**config.mk**
```make
export PLATFORM = asap7
export DESIGN_NAME = gb_baz_node
export DESIGN_NICKNAME = d
export VERILOG_FILES = /design/src/rtl/gb_baz_pkg.sv /design/src/rtl/gb_baz_ram.sv /design/src/rtl/gb_baz_node.sv
export SDC_FILE = /design/constraint.sdc
export NUM_CORES = 1
export LEC_CHECK = 0
export ABC_AREA = 1
export CORE_ASPECT_RATIO = 0.8
export CORE_MARGIN = 1.5
export CORE_UTILIZATION = 25
export CORNER = WC
export DETAILED_ROUTE_END_ITERATION = 10
export DONT_BUFFER_PORTS = 1
export PLACE_DENSITY = 0.53
export SLEW_MARGIN = 10
export SYNTH_ARGS = -nofsm -noshare
export SYNTH_HDL_FRONTEND = slang
export SYNTH_HIERARCHICAL = 1
export SYNTH_MINIMUM_KEEP_SIZE = 0
export SYNTH_SLANG_ARGS = --single-unit
```
**constraint.sdc**
```tcl
# times in ps, capacitances in fF
create_clock -name clk -period 450 [get_ports clk]
set_input_delay 45 -clock clk [delete_from_list [all_inputs] [get_ports clk]]
set_output_delay 45 -clock clk [all_outputs]
set_load 5 [all_outputs]
```
**src/rtl/gb_baz_pkg.sv**
```systemverilog
// Shared address map and reset constants for the gb_baz_node Ghostbus slave.
package gb_baz_pkg;

  localparam logic [6:0] ADDR_ID      = 7'h00;
  localparam logic [6:0] ADDR_CTRL    = 7'h01;
  localparam logic [6:0] ADDR_STATUS  = 7'h02;
  localparam logic [6:0] ADDR_SCRATCH = 7'h03;
  localparam logic [6:0] ADDR_WCOUNT  = 7'h04;
  localparam logic [6:0] RAM_BASE     = 7'h20;
  localparam logic [6:0] EXT_BASE     = 7'h40;

  localparam logic [31:0] ID_VALUE   = 32'hBA20_0001;
  localparam logic [7:0]  CTRL_RESET = 8'h42;

endpackage

```
**src/rtl/gb_baz_ram.sv**
```systemverilog
// 32-entry local RAM: one synchronous write port, one asynchronous read port.
module gb_baz_ram #(
  parameter int DW = 8
) (
  input  logic          clk,
  input  logic          we,
  input  logic [4:0]    waddr,
  input  logic [DW-1:0] wdata,
  input  logic [4:0]    raddr,
  output logic [DW-1:0] rdata
);

  logic [DW-1:0] mem [32];

  always_ff @(posedge clk) begin
    if (we) begin
      mem[waddr] <= wdata;
    end
  end

  assign rdata = mem[raddr];

endmodule

```
**src/rtl/gb_baz_node.sv**
```systemverilog
// Ghostbus slave node: CSR bank, 32-word RAM and an optional external bridge
// at 0x40-0x7F, enabled by defining BAZ_EXT_BRIDGE_EN.
module gb_baz_node
  import gb_baz_pkg::*;
#(
  parameter int AW = 12,
  parameter int DW = 8
) (
  input  logic          clk,
  input  logic          rst,
  input  logic          demo_sig,
  input  logic          GBPORT_clk,
  input  logic [23:0]   GBPORT_addr,
  input  logic [31:0]   GBPORT_dout,
  output logic [31:0]   GBPORT_din,
  input  logic          GBPORT_we,
  input  logic          GBPORT_wstb,
  input  logic          GBPORT_rstb,
  output logic [5:0]    ext_addr,
  output logic [DW-1:0] ext_wdata,
  output logic          ext_we,
  input  logic [DW-1:0] ext_rdata
);

  logic [6:0]    a;
  logic          wr;
  logic          ram_hit;
  logic          ext_hit;
  logic          count_hit;
  logic          ram_we;
  logic [7:0]    ctrl_q;
  logic [DW-1:0] scratch_q;
  logic [15:0]   wcount_q;
  logic          status_q;
  logic [DW-1:0] ram_rdata;
  logic [31:0]   rd_data;
  logic          sink_unused;

  assign a       = GBPORT_addr[6:0];
  assign wr      = GBPORT_we & GBPORT_wstb;
  assign ram_hit = (a[6:5] == RAM_BASE[6:5]);

`ifdef BAZ_EXT_BRIDGE_EN
  assign ext_hit   = a[6];
  assign ext_addr  = a[5:0];
  assign ext_wdata = GBPORT_dout[DW-1:0];
  assign ext_we    = wr & a[6] & ~rst;
`else
  assign ext_hit   = 1'b0;
  assign ext_addr  = '0;
  assign ext_wdata = '0;
  assign ext_we    = 1'b0;
`endif

  assign count_hit = wr & ((a == ADDR_CTRL) | (a == ADDR_SCRATCH) | ram_hit | ext_hit);
  // A concurrent reset overrides the access, RAM included.
  assign ram_we    = wr & ram_hit & ~rst;

  // Only the low 7 address bits are decoded; the bus clock mirrors clk.
  assign sink_unused = ^{GBPORT_clk, GBPORT_addr[23:7], GBPORT_dout, ext_rdata, AW[0]};

  gb_baz_ram #(
    .DW(DW)
  ) u_ram (
    .clk  (clk),
    .we   (ram_we),
    .waddr(a[4:0]),
    .wdata(GBPORT_dout[DW-1:0]),
    .raddr(a[4:0]),
    .rdata(ram_rdata)
  );

  always_comb begin
    rd_data = '0;
    if (ram_hit) begin
      rd_data = 32'(ram_rdata);
    end else if (ext_hit) begin
      rd_data = 32'(ext_rdata);
    end else begin
      case (a)
        ADDR_ID:      rd_data = ID_VALUE;
        ADDR_CTRL:    rd_data = 32'(ctrl_q);
        ADDR_STATUS:  rd_data = {30'd0, ctrl_q[0], status_q};
        ADDR_SCRATCH: rd_data = 32'(scratch_q);
        ADDR_WCOUNT:  rd_data = 32'(wcount_q);
        default:      rd_data = '0;
      endcase
    end
  end

  always_ff @(posedge clk) begin
    if (rst) begin
      ctrl_q     <= CTRL_RESET;
      scratch_q  <= '0;
      wcount_q   <= '0;
      status_q   <= 1'b0;
      GBPORT_din <= '0;
    end else begin
      status_q <= demo_sig;
      if (GBPORT_rstb) begin
        GBPORT_din <= rd_data;
      end
      if (wr && (a == ADDR_CTRL)) begin
        ctrl_q <= GBPORT_dout[7:0];
      end
      if (wr && (a == ADDR_SCRATCH)) begin
        scratch_q <= GBPORT_dout[DW-1:0];
      end
      if (count_hit) begin
        wcount_q <= wcount_q + 16'd1;
      end
    end
  end

endmodule

```
==> results.md, run 1 <==
- Skew final: 8.97 ps
- CP endpoint kind: flop
- Yosys warns: 33
- GPL Wtd Cong: 0.549
- M3 WL: 2.62 mm
- Place WS: -30.8 ps
- Setup CP Type: flop to flop
- Max-cap viol count: 0
- Post-Syn Instances: 2059
- CTS tree: built
- Final Max Tran Viols: 0
- Unrepaired setup endpoints after global routing: no
- Synth cell types: 39
- CP Launch Type: flop
- Power Dens Cells: 4980 mW/mm²
- Commonest cells after routing, fill and taps aside: 306 x DFFHQNx1, 292 x INVx1, 283 x NOR2x1
- Flop2flop setup slack: 37 ps
- CTS root buffer: BUFx8
- Synth Register Bits: 306
- Crit path time final: 413 ps
- I/O Buffers: 0
- Slack of the critical path: 37.3 ps
- Static leakage: 3.29 µW
- M2 wire length: 2.60 mm
- Maximum clock frequency: 2.42 GHz
- Reg2reg path depth: 11
- Clock transition at path regs: 24 ps
- Origin of the worst min-delay path: GBPORT_dout[2]
- WL/cell: 2.43 µm
- M4 track demand over resource: 1.17%
- H-Tree Depth: 1
- Worst Max-Slew Pin Slew: 221 ps
- Mean post-synth cell area: 0.119 µm²
- Commonest non-fill, non-tap cell in the layout: DFFHQNx1
- Layout net count: 2145
- Die Span Y: 31.0 µm
- I/O pin cnt: 118
- Vias/cell: 6.87
- GRT Resource Usage Total: 5.54%
- Fillers: 4250
- Fin. Hold Viols: 0
- Min-Delay Path Class: input port to flop
- 1st-iter DRT viols: 233
- Largest net degree at the start of global routing: 152
- Post-DRT Antenna Nets: 0
- Cell Area, Synth: 246 µm²
- Congestion Overflow GR: 0
- Hold-critical path depth: 3
- Die area: 0.00118 mm²
- Clk Latency, worst-skew pair: 134 ps
- CTS sink count: 306
- WP data required: 558 ps
- Synth-to-layout area growth: 5.99%
- Share of layout cells above drive strength 1: 15.8%
- CP startpoint: u_ram/mem[31][7]$_DFFE_PP_
- Vias in the first global route: 14815
- Busiest layer in global routing: M2
- Multi-input logic area: 126 µm²
- Post-synth top flop: DFFHQNx1
- Final period utilization: 91.7%
- CP Max Fanout: 2
- Die width: 38.0 µm
- Drt pass-1 iters: 6
- Status: completed
- GRT M2 Usage: 14.2%
- CTS Buf Count: 19
- Power Total: 1300 µW
- First-pass GRT wire length: 8.32 mm
- Row count: 103
- Worst vdd ir: 2970 µV
- Final setup fails: 0
- Worst r2r src: u_ram/mem[31][7]$_DFFE_PP_
- M4 WL post-DR: 369 µm
- Clock tree buffer depth: 3
- Hold slack: 5.12 ps
- Finished layout cell area: 260 µm²
- Routing usage on M3: 10.8%
- Initial Util: 25.2%
- Post-Place Cell Area: 243 µm²
- Post-Route WL: 5.70 mm
- Critical path arrival: 520 ps
- # diodes: 0
- FF+latch area: 89.2 µm²
- Vias post-DR: 16094
- Core area: 973 µm²
- Headroom to the max-slew limit: 30.9%
- Synth async-reset ratio: 0%
- Dpl hpwl: 3.61 mm
- Sequential share of the synthesized area: 36.3%
- DR DRC count: 0
-- cell usage after synthesis, types with 2 or more instances --
library cell / instances / area share (%)
NAND3x1: 2 / 0.13
INVx1: 302 / 5.4
OA21x2: 31 / 1.3
INVx2: 13 / 0.31
AND3x4: 7 / 0.58
AND3x2: 2 / 0.083
AND2x2: 28 / 1.0
OA211x2: 6 / 0.28
BUFx6f: 38 / 2.3
NAND2x1: 270 / 9.6
NAND2x2: 38 / 2.3
AND3x1: 28 / 1.0
OR3x1: 8 / 0.28
BUFx12f: 4 / 0.43
AOI221x1: 2 / 0.17
AOI22x1: 4 / 0.24
BUFx3: 27 / 0.96
AOI211x1: 4 / 0.28
OAI21x1: 107 / 5.1
BUFx4f: 13 / 0.62
AO21x1: 252 / 9.0
AO21x2: 16 / 0.66
AND4x1: 2 / 0.083
XOR2x2: 7 / 0.46
BUFx4: 3 / 0.12
BUFx2: 71 / 2.1
AOI21x1: 169 / 8.0
NOR2x2: 3 / 0.18
NOR2x1: 283 / 10
DFFHQNx1: 306 / 36
BUFx5: 5 / 0.24
-- worst paths after layout --
kind / to
hold reg to reg: wcount_q[10]$_SDFFE_PP0P_
setup reg to reg: GBPORT_din[7]$_SDFFE_PP0P_
hold / removal: ctrl_q[2]$_SDFFE_PP0P_
setup / recovery: GBPORT_din[7]$_SDFFE_PP0P_
-- state kept, by name (all words and copies together) (netlist names) --
name and count:
GBPORT_din 17, ctrl_q 8, u_ram/mem 256, wcount_q 16, status_q 1, scratch_q 8
-- metal layers --
layer | share of wire, % | vias to the layer above
M7 | 0 | -
M3 | 46 | 646
M6 | 0 | 0
M1 | - | 6375
M4 | 6.5 | 86
M5 | 1.9 | 0
M2 | 46 | 8987
-- area by class of cell --
class,instances,share of cell area (%)
multi-input combinational,1273,48.2
inverter,318,5.66
clock inverter,2,0.140
timing repair buffer,130,5.61
sequential,306,34.3
tap,258,2.89
tie,25,0.420
clock buffer,30,2.67
timing repair inverter,1,0.134
-- power by group --
group | total [µW] | internal (µW) | switching [µW]
Sequential | 669 | 662 | 5.73
Clock | 482 | 249 | 232
Combinational | 147 | 50.4 | 94.4
Total | 1300 | 962 | 332
-- worst max-delay path, stage by stage (launching register included) --
cell and delay (ps):
DFFHQNx1 75, INVx1 26, NAND2x1 19, AOI21x1 23, OAI21x1 25, AOI21x1 34, OAI21x1 29, NAND2x1 28
AND3x1 48, AOI221x1 30, AOI21x1 24, BUFx2 30
-- kinds of logic after synthesis --
kind of cell	share of synthesized area (%)
simple gates	25.6
xor+xnor	0.457
other cells	0.0178
compound gates	25.1
flops	36.3
buf+inv	12.5
-- timing repair --
action	4_1_cts	5_1_grt
setup buffers	0	18
hold buffers	61	0
endpoints found under the setup margin	0	8
resized for setup	0	39
hold endpoints to repair	65	0
-- metrics by stage --
stage	TNS [ps]	cells	util (%)
final	0	2343	26.8
after global routing	0	2343	26.8
after CTS	0	2320	26.1
after detailed placement	-190	2227	24.9
after global placement	-327	2227	24.9
after floorplan	0	2083	-
(Power assumes the default switching activity.)
==> inputs of run 2 (changes only) <==
Settings changed: ABC_AREA 1 to unset, PLACE_DENSITY 0.53 to 0.52.
Clock period 450 ps to 390 ps, I/O delays scaled along.
==> run 2 against run 1 <==
Against the previous run:
- the flow now finishes with violations (hold timing, setup timing)
- setup slack worse by 120 ps
- non-clock buffer count is 208 higher
- worst hold slack worse by 5.2 ps
- wire length is 0.47% lower
- critical path type unchanged
- critical endpoint is now GBPORT_din[5]$_SDFFE_PP0P_
==> results.md, run 2 <==
- Unrepaired setup endpoints after global routing: yes (was no)
- DR DRC count: 0 (unchanged)
- CTS tree: built (unchanged)
- CTS Buf Count: 18 (was 19)
- Clock transition at path regs: 27 ps (was 24 ps)
- Power Dens Cells: 6210 mW/mm² (was 4980 mW/mm²)
- Reg2reg path depth: 9 (was 11)
- CP Max Fanout: 2 (unchanged)
- Post-Syn Instances: 1698 (was 2059)
- Sw Share: 24.2% (was 25.6%)
- Top reg by flops: u_ram/mem (unchanged)
- Synth Register Bits: 306 (unchanged)
- Synth async-reset ratio: 0% (unchanged)
- Top cells by count, synth: 328 x NAND2x1, 306 x DFFHQNx1, 179 x OA21x2, 156 x AO21x1, 139 x BUFx2 (was 306 x DFFHQNx1, 302 x INVx1, 283 x NOR2x1, 270 x NAND2x1, 252 x AO21x1)
- Commonest cells after routing, fill and taps aside: 306 x DFFHQNx1, 300 x NAND2x1, 297 x BUFx2 (was 306 x DFFHQNx1, 292 x INVx1, 283 x NOR2x1)
- Cell Area, Synth: 214 µm² (was 246 µm²)
- Vias in the first global route: 13705 (was 14815)
- Max incr delay on CP: 86 ps (was 75 ps)
- Most frequent cell after synthesis: NAND2x1 (was DFFHQNx1)
- Post-synth top area share: 41.7% (was 36.3%)
- WL/cell: 2.63 µm (was 2.43 µm)
- Headroom to the max-slew limit: 18.2% (was 30.9%)
- R2R Path End: GBPORT_din[5]$_SDFFE_PP0P_ (was GBPORT_din[7]$_SDFFE_PP0P_)
- Maximum clock frequency: 2.13 GHz (was 2.42 GHz)
- Combinational power share: 11.8% (was 11.3%)
- CTS root buffer: BUFx8 (unchanged)
- Worst r2r src: u_ram/mem[31][5]$_DFFE_PP_ (was u_ram/mem[31][7]$_DFFE_PP_)
- Post-Route WL: 5.67 mm (was 5.70 mm)
- Cell chain of the critical path: NAND2x1 > OA211x2 > OR3x1 > AO33x2 > AO221x1 > INVx1 > OA21x2 > OA211x2 > AOI221x1 (was INVx1 > NAND2x1 > AOI21x1 > OAI21x1 > AOI21x1 > OAI21x1 > NAND2x1 > AND3x1 > AOI221x1 > AOI21x1 > BUFx2)
- Initial Util: 25.3% (was 25.2%)
- Fin. Hold Viols: 1 (was 0)
- Place WS: -121 ps (was -30.8 ps)
- Crit path time final: 469 ps (was 413 ps)
- Slowest cell on crit path: DFFHQNx1 (unchanged)
- Skew final: 11.6 ps (was 8.97 ps)
- 1st-iter DRT viols: 382 (was 233)
- Crit path buf inv count: 1 (was 2)
- I/O Buffers: 0 (unchanged)
- GPL Wtd Cong: 0.567 (was 0.549)
- Origin of the worst min-delay path: GBPORT_rstb (was GBPORT_dout[2])
- Max-cap viol count: 0 (unchanged)
- Hold slack: -0.117 ps (was 5.12 ps)
- Worst Max-Slew Pin Slew: 262 ps (was 221 ps)
- Congestion Overflow GR: 0 (unchanged)
- Static leakage: 3.40 µW (was 3.29 µW)
- Die Span Y: 29.2 µm (was 31.0 µm)
- Critical path arrival: 578 ps (was 520 ps)
- Worst vdd ir: 3120 µV (was 2970 µV)
- Clock tree buffer depth: 3 (unchanged)
- Clock network fraction of total power: 36.9% (was 37.1%)
- Status: complete, but fails checks (was completed)
- Slack of the critical path: -78.9 ps (was 37.3 ps)
- Drt pass-1 iters: 4 (was 6)
- First-pass GRT wire length: 8.03 mm (was 8.32 mm)
- Vias/cell: 7.24 (was 6.87)
- Clk Latency, worst-skew pair: 127 ps (was 134 ps)
- Flop2flop setup slack: -79 ps (was 37 ps)
- Failing checks: hold timing, setup timing
- Core area: 847 µm² (was 973 µm²)
- Final period utilization: 120% (was 91.7%)
- Proportion of power drawn by flip-flops and latches: 51.3% (was 51.5%)
- Row count: 96 (was 103)
- H-Tree Depth: 1 (unchanged)
- I/O pin cnt: 118 (unchanged)
- Commonest non-fill, non-tap cell in the layout: DFFHQNx1 (unchanged)
- CP Launch Type: flop (unchanged)
- Dpl hpwl: 3.55 mm (was 3.61 mm)
- Max reg flops: 256 (unchanged)
- Synth cell types: 36 (was 39)
- Int Power: 1150 µW (was 962 µW)
- WP data required: 499 ps (was 558 ps)
- Main area contributors after synthesis: DFFHQNx1 42%, NAND2x1 13%, OA21x2 8.5% (was DFFHQNx1 36%, NOR2x1 10%, NAND2x1 9.6%)
- GRT Resource Usage Total: 6.06% (was 5.54%)
- CTS sink count: 306 (unchanged)
- Worst path top cell family by delay: compound AO/OA/AOI/OAI gates (unchanged)
- Cell repeated most along the worst path: OA211x2 (was AOI21x1)
- Die width: 35.7 µm (was 38.0 µm)
- Setup CP Type: flop to flop (unchanged)
- Mean post-synth cell area: 0.126 µm² (was 0.119 µm²)
- Vias post-DR: 15616 (was 16094)
- Min-Delay Path Class: input port to flop (unchanged)
- Sequential share of the synthesized area: 41.7% (was 36.3%)
- Die area: 0.00104 mm² (was 0.00118 mm²)
- Finished layout cell area: 246 µm² (was 260 µm²)
- CP endpoint kind: flop (unchanged)
- Final setup fails: 21 (was 0)
- Largest net degree at the start of global routing: 224 (was 152)
- Post-DRT Antenna Nets: 0 (unchanged)
- Biggest regs: u_ram/mem (256), GBPORT_din (17), wcount_q (16) (unchanged)
- Final core utilization: 29.0% (was 26.8%)
- Switching power: 369 µW (was 332 µW)
- # diodes: 0 (unchanged)
- Post-Place Cell Area: 228 µm² (was 243 µm²)
- Synth area leader: DFFHQNx1 (unchanged)
- Hold Crit Endpoint: GBPORT_din[0]$_SDFFE_PP0P_ (was ctrl_q[2]$_SDFFE_PP0P_)
- Synth-to-layout area growth: 14.7% (was 5.99%)
- Yosys warns: 33 (unchanged)
- Layout net count: 1977 (was 2145)
- Final Max Tran Viols: 0 (unchanged)
- Share of layout cells above drive strength 1: 40.6% (was 15.8%)
- Hold-critical path depth: 3 (unchanged)
- Post-synth top flop: DFFHQNx1 (unchanged)
-- run 2: cell families after synthesis --
group                  after synthesis  share of synthesized area [%]
AO/OA/AOI/OAI                      487                           24.0
XOR/XNOR                             5                          0.374
buffers and inverters              308                           9.57
flip-flops                         306                           41.7
other                                1                         0.0204
AND/OR/NAND/NOR                    591                           24.4
-- run 2: worst max path at each step --
stage / start / to / slack [ps] / cells after the start
2_1_floorplan: GBPORT_addr[1] / GBPORT_din[1]$_SDFFE_PP0P_ / -46 / 11
6_report: u_ram/mem[31][5]$_DFFE_PP_ / GBPORT_din[5]$_SDFFE_PP0P_ / -79 / 9
4_1_cts: u_ram/mem[26][1]$_DFFE_PP_ / GBPORT_din[1]$_SDFFE_PP0P_ / -82 / 9
5_1_grt: u_ram/mem[31][5]$_DFFE_PP_ / GBPORT_din[5]$_SDFFE_PP0P_ / -93 / 9
3_5_place_dp: GBPORT_addr[1] / GBPORT_din[3]$_SDFFE_PP0P_ / -121 / 10
3_3_place_gp: GBPORT_addr[1] / GBPORT_din[3]$_SDFFE_PP0P_ / -114 / 10
-- run 2: per-layer routing --
metal	wire [µm]	GRT usage, %
M7	0	0
M2	2540	15.7
M3	2580	11.6
M5	119	0.994
M6	0	0
M4	430	1.13
-- run 2: tightest hold or removal path, stage by stage --
cell and delay, ps:
INVx1 22, BUFx2 49, AOI221x1 32
-- run 2: per-stage QoR --
stage                     setup TNS, ps  power (µW)  instances
after detailed placement          -4867         945       2024
after CTS                          -516        1510       2120
after floorplan                    -806         943       1722
after global routing               -880        1560       2158
after global placement            -4575         944       2024
final                              -602        1520       2158
-- run 2: what timing repair did --
item / CTS / global route
endpoints found under the hold margin: 305 / 8
cloned: 0 / 6
setup buffers: 8 / 23
hold buffers: 57 / 7
setup endpoints to repair: 14 / 129
pin swaps: 60 / 7
-- run 2: layout make-up --
cell class                 instances  area, µm²
clock buffer                      26       6.97
timing repair buffer             338       27.9
clock inverter                     5      0.496
sequential                       306       89.2
fill                            3706        601
inverter                         132       6.02
tie                               25       1.09
tap                              241       7.03
multi-input combinational       1085        107
-- run 2: power groups by stage --
| stage | clock, µW | sequential, µW | combinational [µW] |
|---|---|---|---|
| global route | 590 | 782 | 187 |
| CTS | 569 | 782 | 160 |
| detailed placement | 0 | 806 | 139 |
| floorplan | 0 | 806 | 137 |
| global placement | 0 | 806 | 138 |
| finish | 563 | 781 | 180 |
==> inputs of run 3 (changes only) <==
Settings changed: ABC_AREA set to 1, CTS_CLUSTER_SIZE set to 12.
==> run 3 against run 2 <==
Against the previous run:
- the flow finishes with violations (setup timing)
- largest power group unchanged
- die area is 13% higher
- critical path type unchanged
- total power rose by 5.6%
- final area increased by 6.1%
==> results.md, run 3 (same netlist as run 1, synthesis figures left out) <==
- Worst Max-Slew Pin Slew: 210 ps (was 262 ps)
- Top reg by flops: u_ram/mem (unchanged)
- CTS sink count: 306 (unchanged)
- DR DRC count: 0 (unchanged)
- Max-cap viol count: 0 (unchanged)
- Reg2reg path depth: 9 (unchanged)
- Vias in the first global route: 14674 (was 13705)
- Die Span Y: 31.0 µm (was 29.2 µm)
- Status: complete, but fails checks (unchanged)
- GRT M2 Usage: 15.5% (was 15.7%)
- Routing usage on M3: 11.4% (was 11.6%)
- Origin of the worst min-delay path: GBPORT_addr[4] (was GBPORT_rstb)
- Headroom to the max-slew limit: 34.4% (was 18.2%)
- Power Total: 1610 µW (was 1520 µW)
- Share of layout cells above drive strength 1: 16.5% (was 40.6%)
- Clock transition at path regs: 19 ps (was 27 ps)
- Skew final: 14.0 ps (was 11.6 ps)
- Final core utilization: 26.8% (was 29.0%)
- Failing checks: setup timing (was hold timing, setup timing)
- Final Max Tran Viols: 0 (unchanged)
- CTS root buffer: BUFx8 (unchanged)
- M4 track demand over resource: 0.909% (was 1.13%)
- Max incr delay on CP: 85 ps (was 86 ps)
- Static leakage: 3.31 µW (was 3.40 µW)
- CP endpoint kind: flop (unchanged)
- Commonest non-fill, non-tap cell in the layout: DFFHQNx1 (unchanged)
- Vias post-DR: 16344 (was 15616)
- Worst r2r src: u_ram/mem[17][0]$_DFFE_PP_ (was u_ram/mem[31][5]$_DFFE_PP_)
- Crit path time final: 398 ps (was 469 ps)
- Dpl hpwl: 3.85 mm (was 3.55 mm)
- Placed cell count: 2243 (was 2024)
- Clk Latency, worst-skew pair: 146 ps (was 127 ps)
- Instance count on the critical path: 9 (unchanged)
- Post-route insts no fill: 2353 (was 2158)
- Unrepaired setup endpoints after global routing: yes (unchanged)
- Biggest regs: u_ram/mem (256), GBPORT_din (17), wcount_q (16) (unchanged)
- GPL Wtd Cong: 0.546 (was 0.567)
- Min-Delay Path Class: input port to flop (unchanged)
- 1st-iter DRT viols: 224 (was 382)
- Multi-input logic area: 126 µm² (was 107 µm²)
- Slack of the critical path: -7.72 ps (was -78.9 ps)
- I/O Buffers: 0 (unchanged)
- Fin. Hold Viols: 0 (was 1)
- Setup TNS: -7.91 ps (was -602 ps)
- R2R Path End: GBPORT_din[0]$_SDFFE_PP0P_ (was GBPORT_din[5]$_SDFFE_PP0P_)
- Commonest cells after routing, fill and taps aside: 306 x DFFHQNx1, 289 x INVx1, 282 x NOR2x1 (was 306 x DFFHQNx1, 300 x NAND2x1, 297 x BUFx2)
- Largest net degree at the start of global routing: 152 (was 224)
- Synth-to-layout area growth: 6.08% (was 14.7%)
- Worst vdd ir: 3260 µV (was 3120 µV)
- Final period utilization: 102% (was 120%)
- Congestion Overflow GR: 0 (unchanged)
- Maximum clock frequency: 2.51 GHz (was 2.13 GHz)
- Clock tree buffer depth: 3 (unchanged)
- WL/cell: 2.49 µm (was 2.63 µm)
- Setup CP Type: flop to flop (unchanged)
- Row count: 103 (was 96)
- Crit path buf inv count: 0 (was 1)
- Layout net count: 2166 (was 1977)
- Flop2flop setup slack: -8 ps (was -79 ps)
- I/O pin cnt: 118 (unchanged)
- GRT Resource Usage Total: 5.88% (was 6.06%)
- Hold Crit Endpoint: u_ram/mem[4][2]$_DFFE_PP_ (was GBPORT_din[0]$_SDFFE_PP0P_)
- Power Dens Cells: 6170 mW/mm² (was 6210 mW/mm²)
- Critical path arrival: 512 ps (was 578 ps)
- CTS tree: built (unchanged)
- CTS Buf Count: 29 (was 18)
- Die width: 38.0 µm (was 35.7 µm)
- Post-Route WL: 5.86 mm (was 5.67 mm)
- Worst path top cell family by delay: simple AND/OR/NAND/NOR gates (was compound AO/OA/AOI/OAI gates)
- Hold-critical path depth: 4 (was 3)
- First-pass GRT wire length: 8.73 mm (was 8.03 mm)
- # diodes: 0 (unchanged)
- Initial Util: 25.2% (was 25.3%)
- H-Tree Depth: 1 (unchanged)
- Cell chain of the critical path: AND2x2 > NOR2x1 > OAI21x1 > AOI21x1 > OAI21x1 > NAND2x1 > AND3x2 > AOI211x1 > AOI21x1 (was NAND2x1 > OA211x2 > OR3x1 > AO33x2 > AO221x1 > INVx1 > OA21x2 > OA211x2 > AOI221x1)
- Slowest cell on crit path: DFFHQNx1 (unchanged)
- WP data required: 504 ps (was 499 ps)
- Busiest layer in global routing: M2 (unchanged)
- Vias/cell: 6.95 (was 7.24)
- Post-DRT Antenna Nets: 0 (unchanged)
- Drt pass-1 iters: 4 (unchanged)
- Place WS: -62.4 ps (was -121 ps)
- Max reg flops: 256 (unchanged)
- CP Max Fanout: 2 (unchanged)
- FF+latch area: 89.2 µm² (unchanged)
- Die area: 0.00118 mm² (was 0.00104 mm²)
- CP Launch Type: flop (unchanged)
- Final setup fails: 2 (was 21)
- Core area: 973 µm² (was 847 µm²)
- Fillers: 4301 (was 3706)
[run 3: cell types whose count changed in the layout (fill, tap and decap cells not counted), moves of 25 or more]
cell / delta
AND3x1: -53
AO21x1: +97
AOI21x1: +161
BUFx2: -196
INVx1: +166
NAND2x1: -30
NOR2x1: +223
OA211x2: -87
OA21x2: -148
OAI21x1: +102
OR2x2: -25
OR3x1: -34
[run 3: metrics by stage]
stage               area [µm²]  hold slack [ps]
global route               261             3.50
floorplan                  247             50.0
CTS                        260            0.975
global placement           245             37.3
detailed placement         245             37.6
finish                     261             5.76
[run 3: cell type report]
cell class	instances	share of cell area, %
clock buffer	29	3.40
clock inverter	2	0.207
inverter	318	5.57
multi-input combinational	1273	48.3
sequential	306	34.2
tap	258	2.89
tie	25	0.420
timing repair buffer	142	5.01
[run 3: power by group]
part	internal [µW]	leakage, µW	switching (µW)
sequential	767	0.797	6.66
combinational	52.7	2.31	109
clock	387	0.201	283
total	1210	3.31	398
[run 3: worst max-delay path by stage]
stage | from | end | slack (ps)
CTS | u_ram/mem[17][7]$_DFFE_PP_ | GBPORT_din[7]$_SDFFE_PP0P_ | 2
floorplan | GBPORT_we | u_ram/mem[1][3]$_DFFE_PP_ | 3
detailed placement | GBPORT_addr[0] | GBPORT_din[2]$_SDFFE_PP0P_ | -62
global placement | GBPORT_addr[0] | GBPORT_din[2]$_SDFFE_PP0P_ | -61
finish | u_ram/mem[17][0]$_DFFE_PP_ | GBPORT_din[0]$_SDFFE_PP0P_ | -8
global route | u_ram/mem[29][6]$_DFFE_PP_ | GBPORT_din[6]$_SDFFE_PP0P_ | -9
[run 3: per-layer routing]
| metal | wire length, µm | vias up |
|---|---|---|
| M7 | 0 | - |
| M1 | - | 6405 |
| M5 | 103 | 0 |
| M3 | 2680 | 680 |
| M2 | 2740 | 9162 |
| M4 | 334 | 97 |
| M6 | 0 | 0 |
[run 3: repair_timing]
action / in CTS / in global routing
gates resized for setup: 0 / 7
setup buffers: 0 / 2
endpoints found under the hold margin: 189 / 3
endpoints found under the setup margin: 0 / 10
hold buffers: 74 / 2
[run 3: tightest hold or removal path, stage by stage]
cell	delay, ps
INVx2	13
AND3x4	45
NAND2x2	34
AO21x1	40
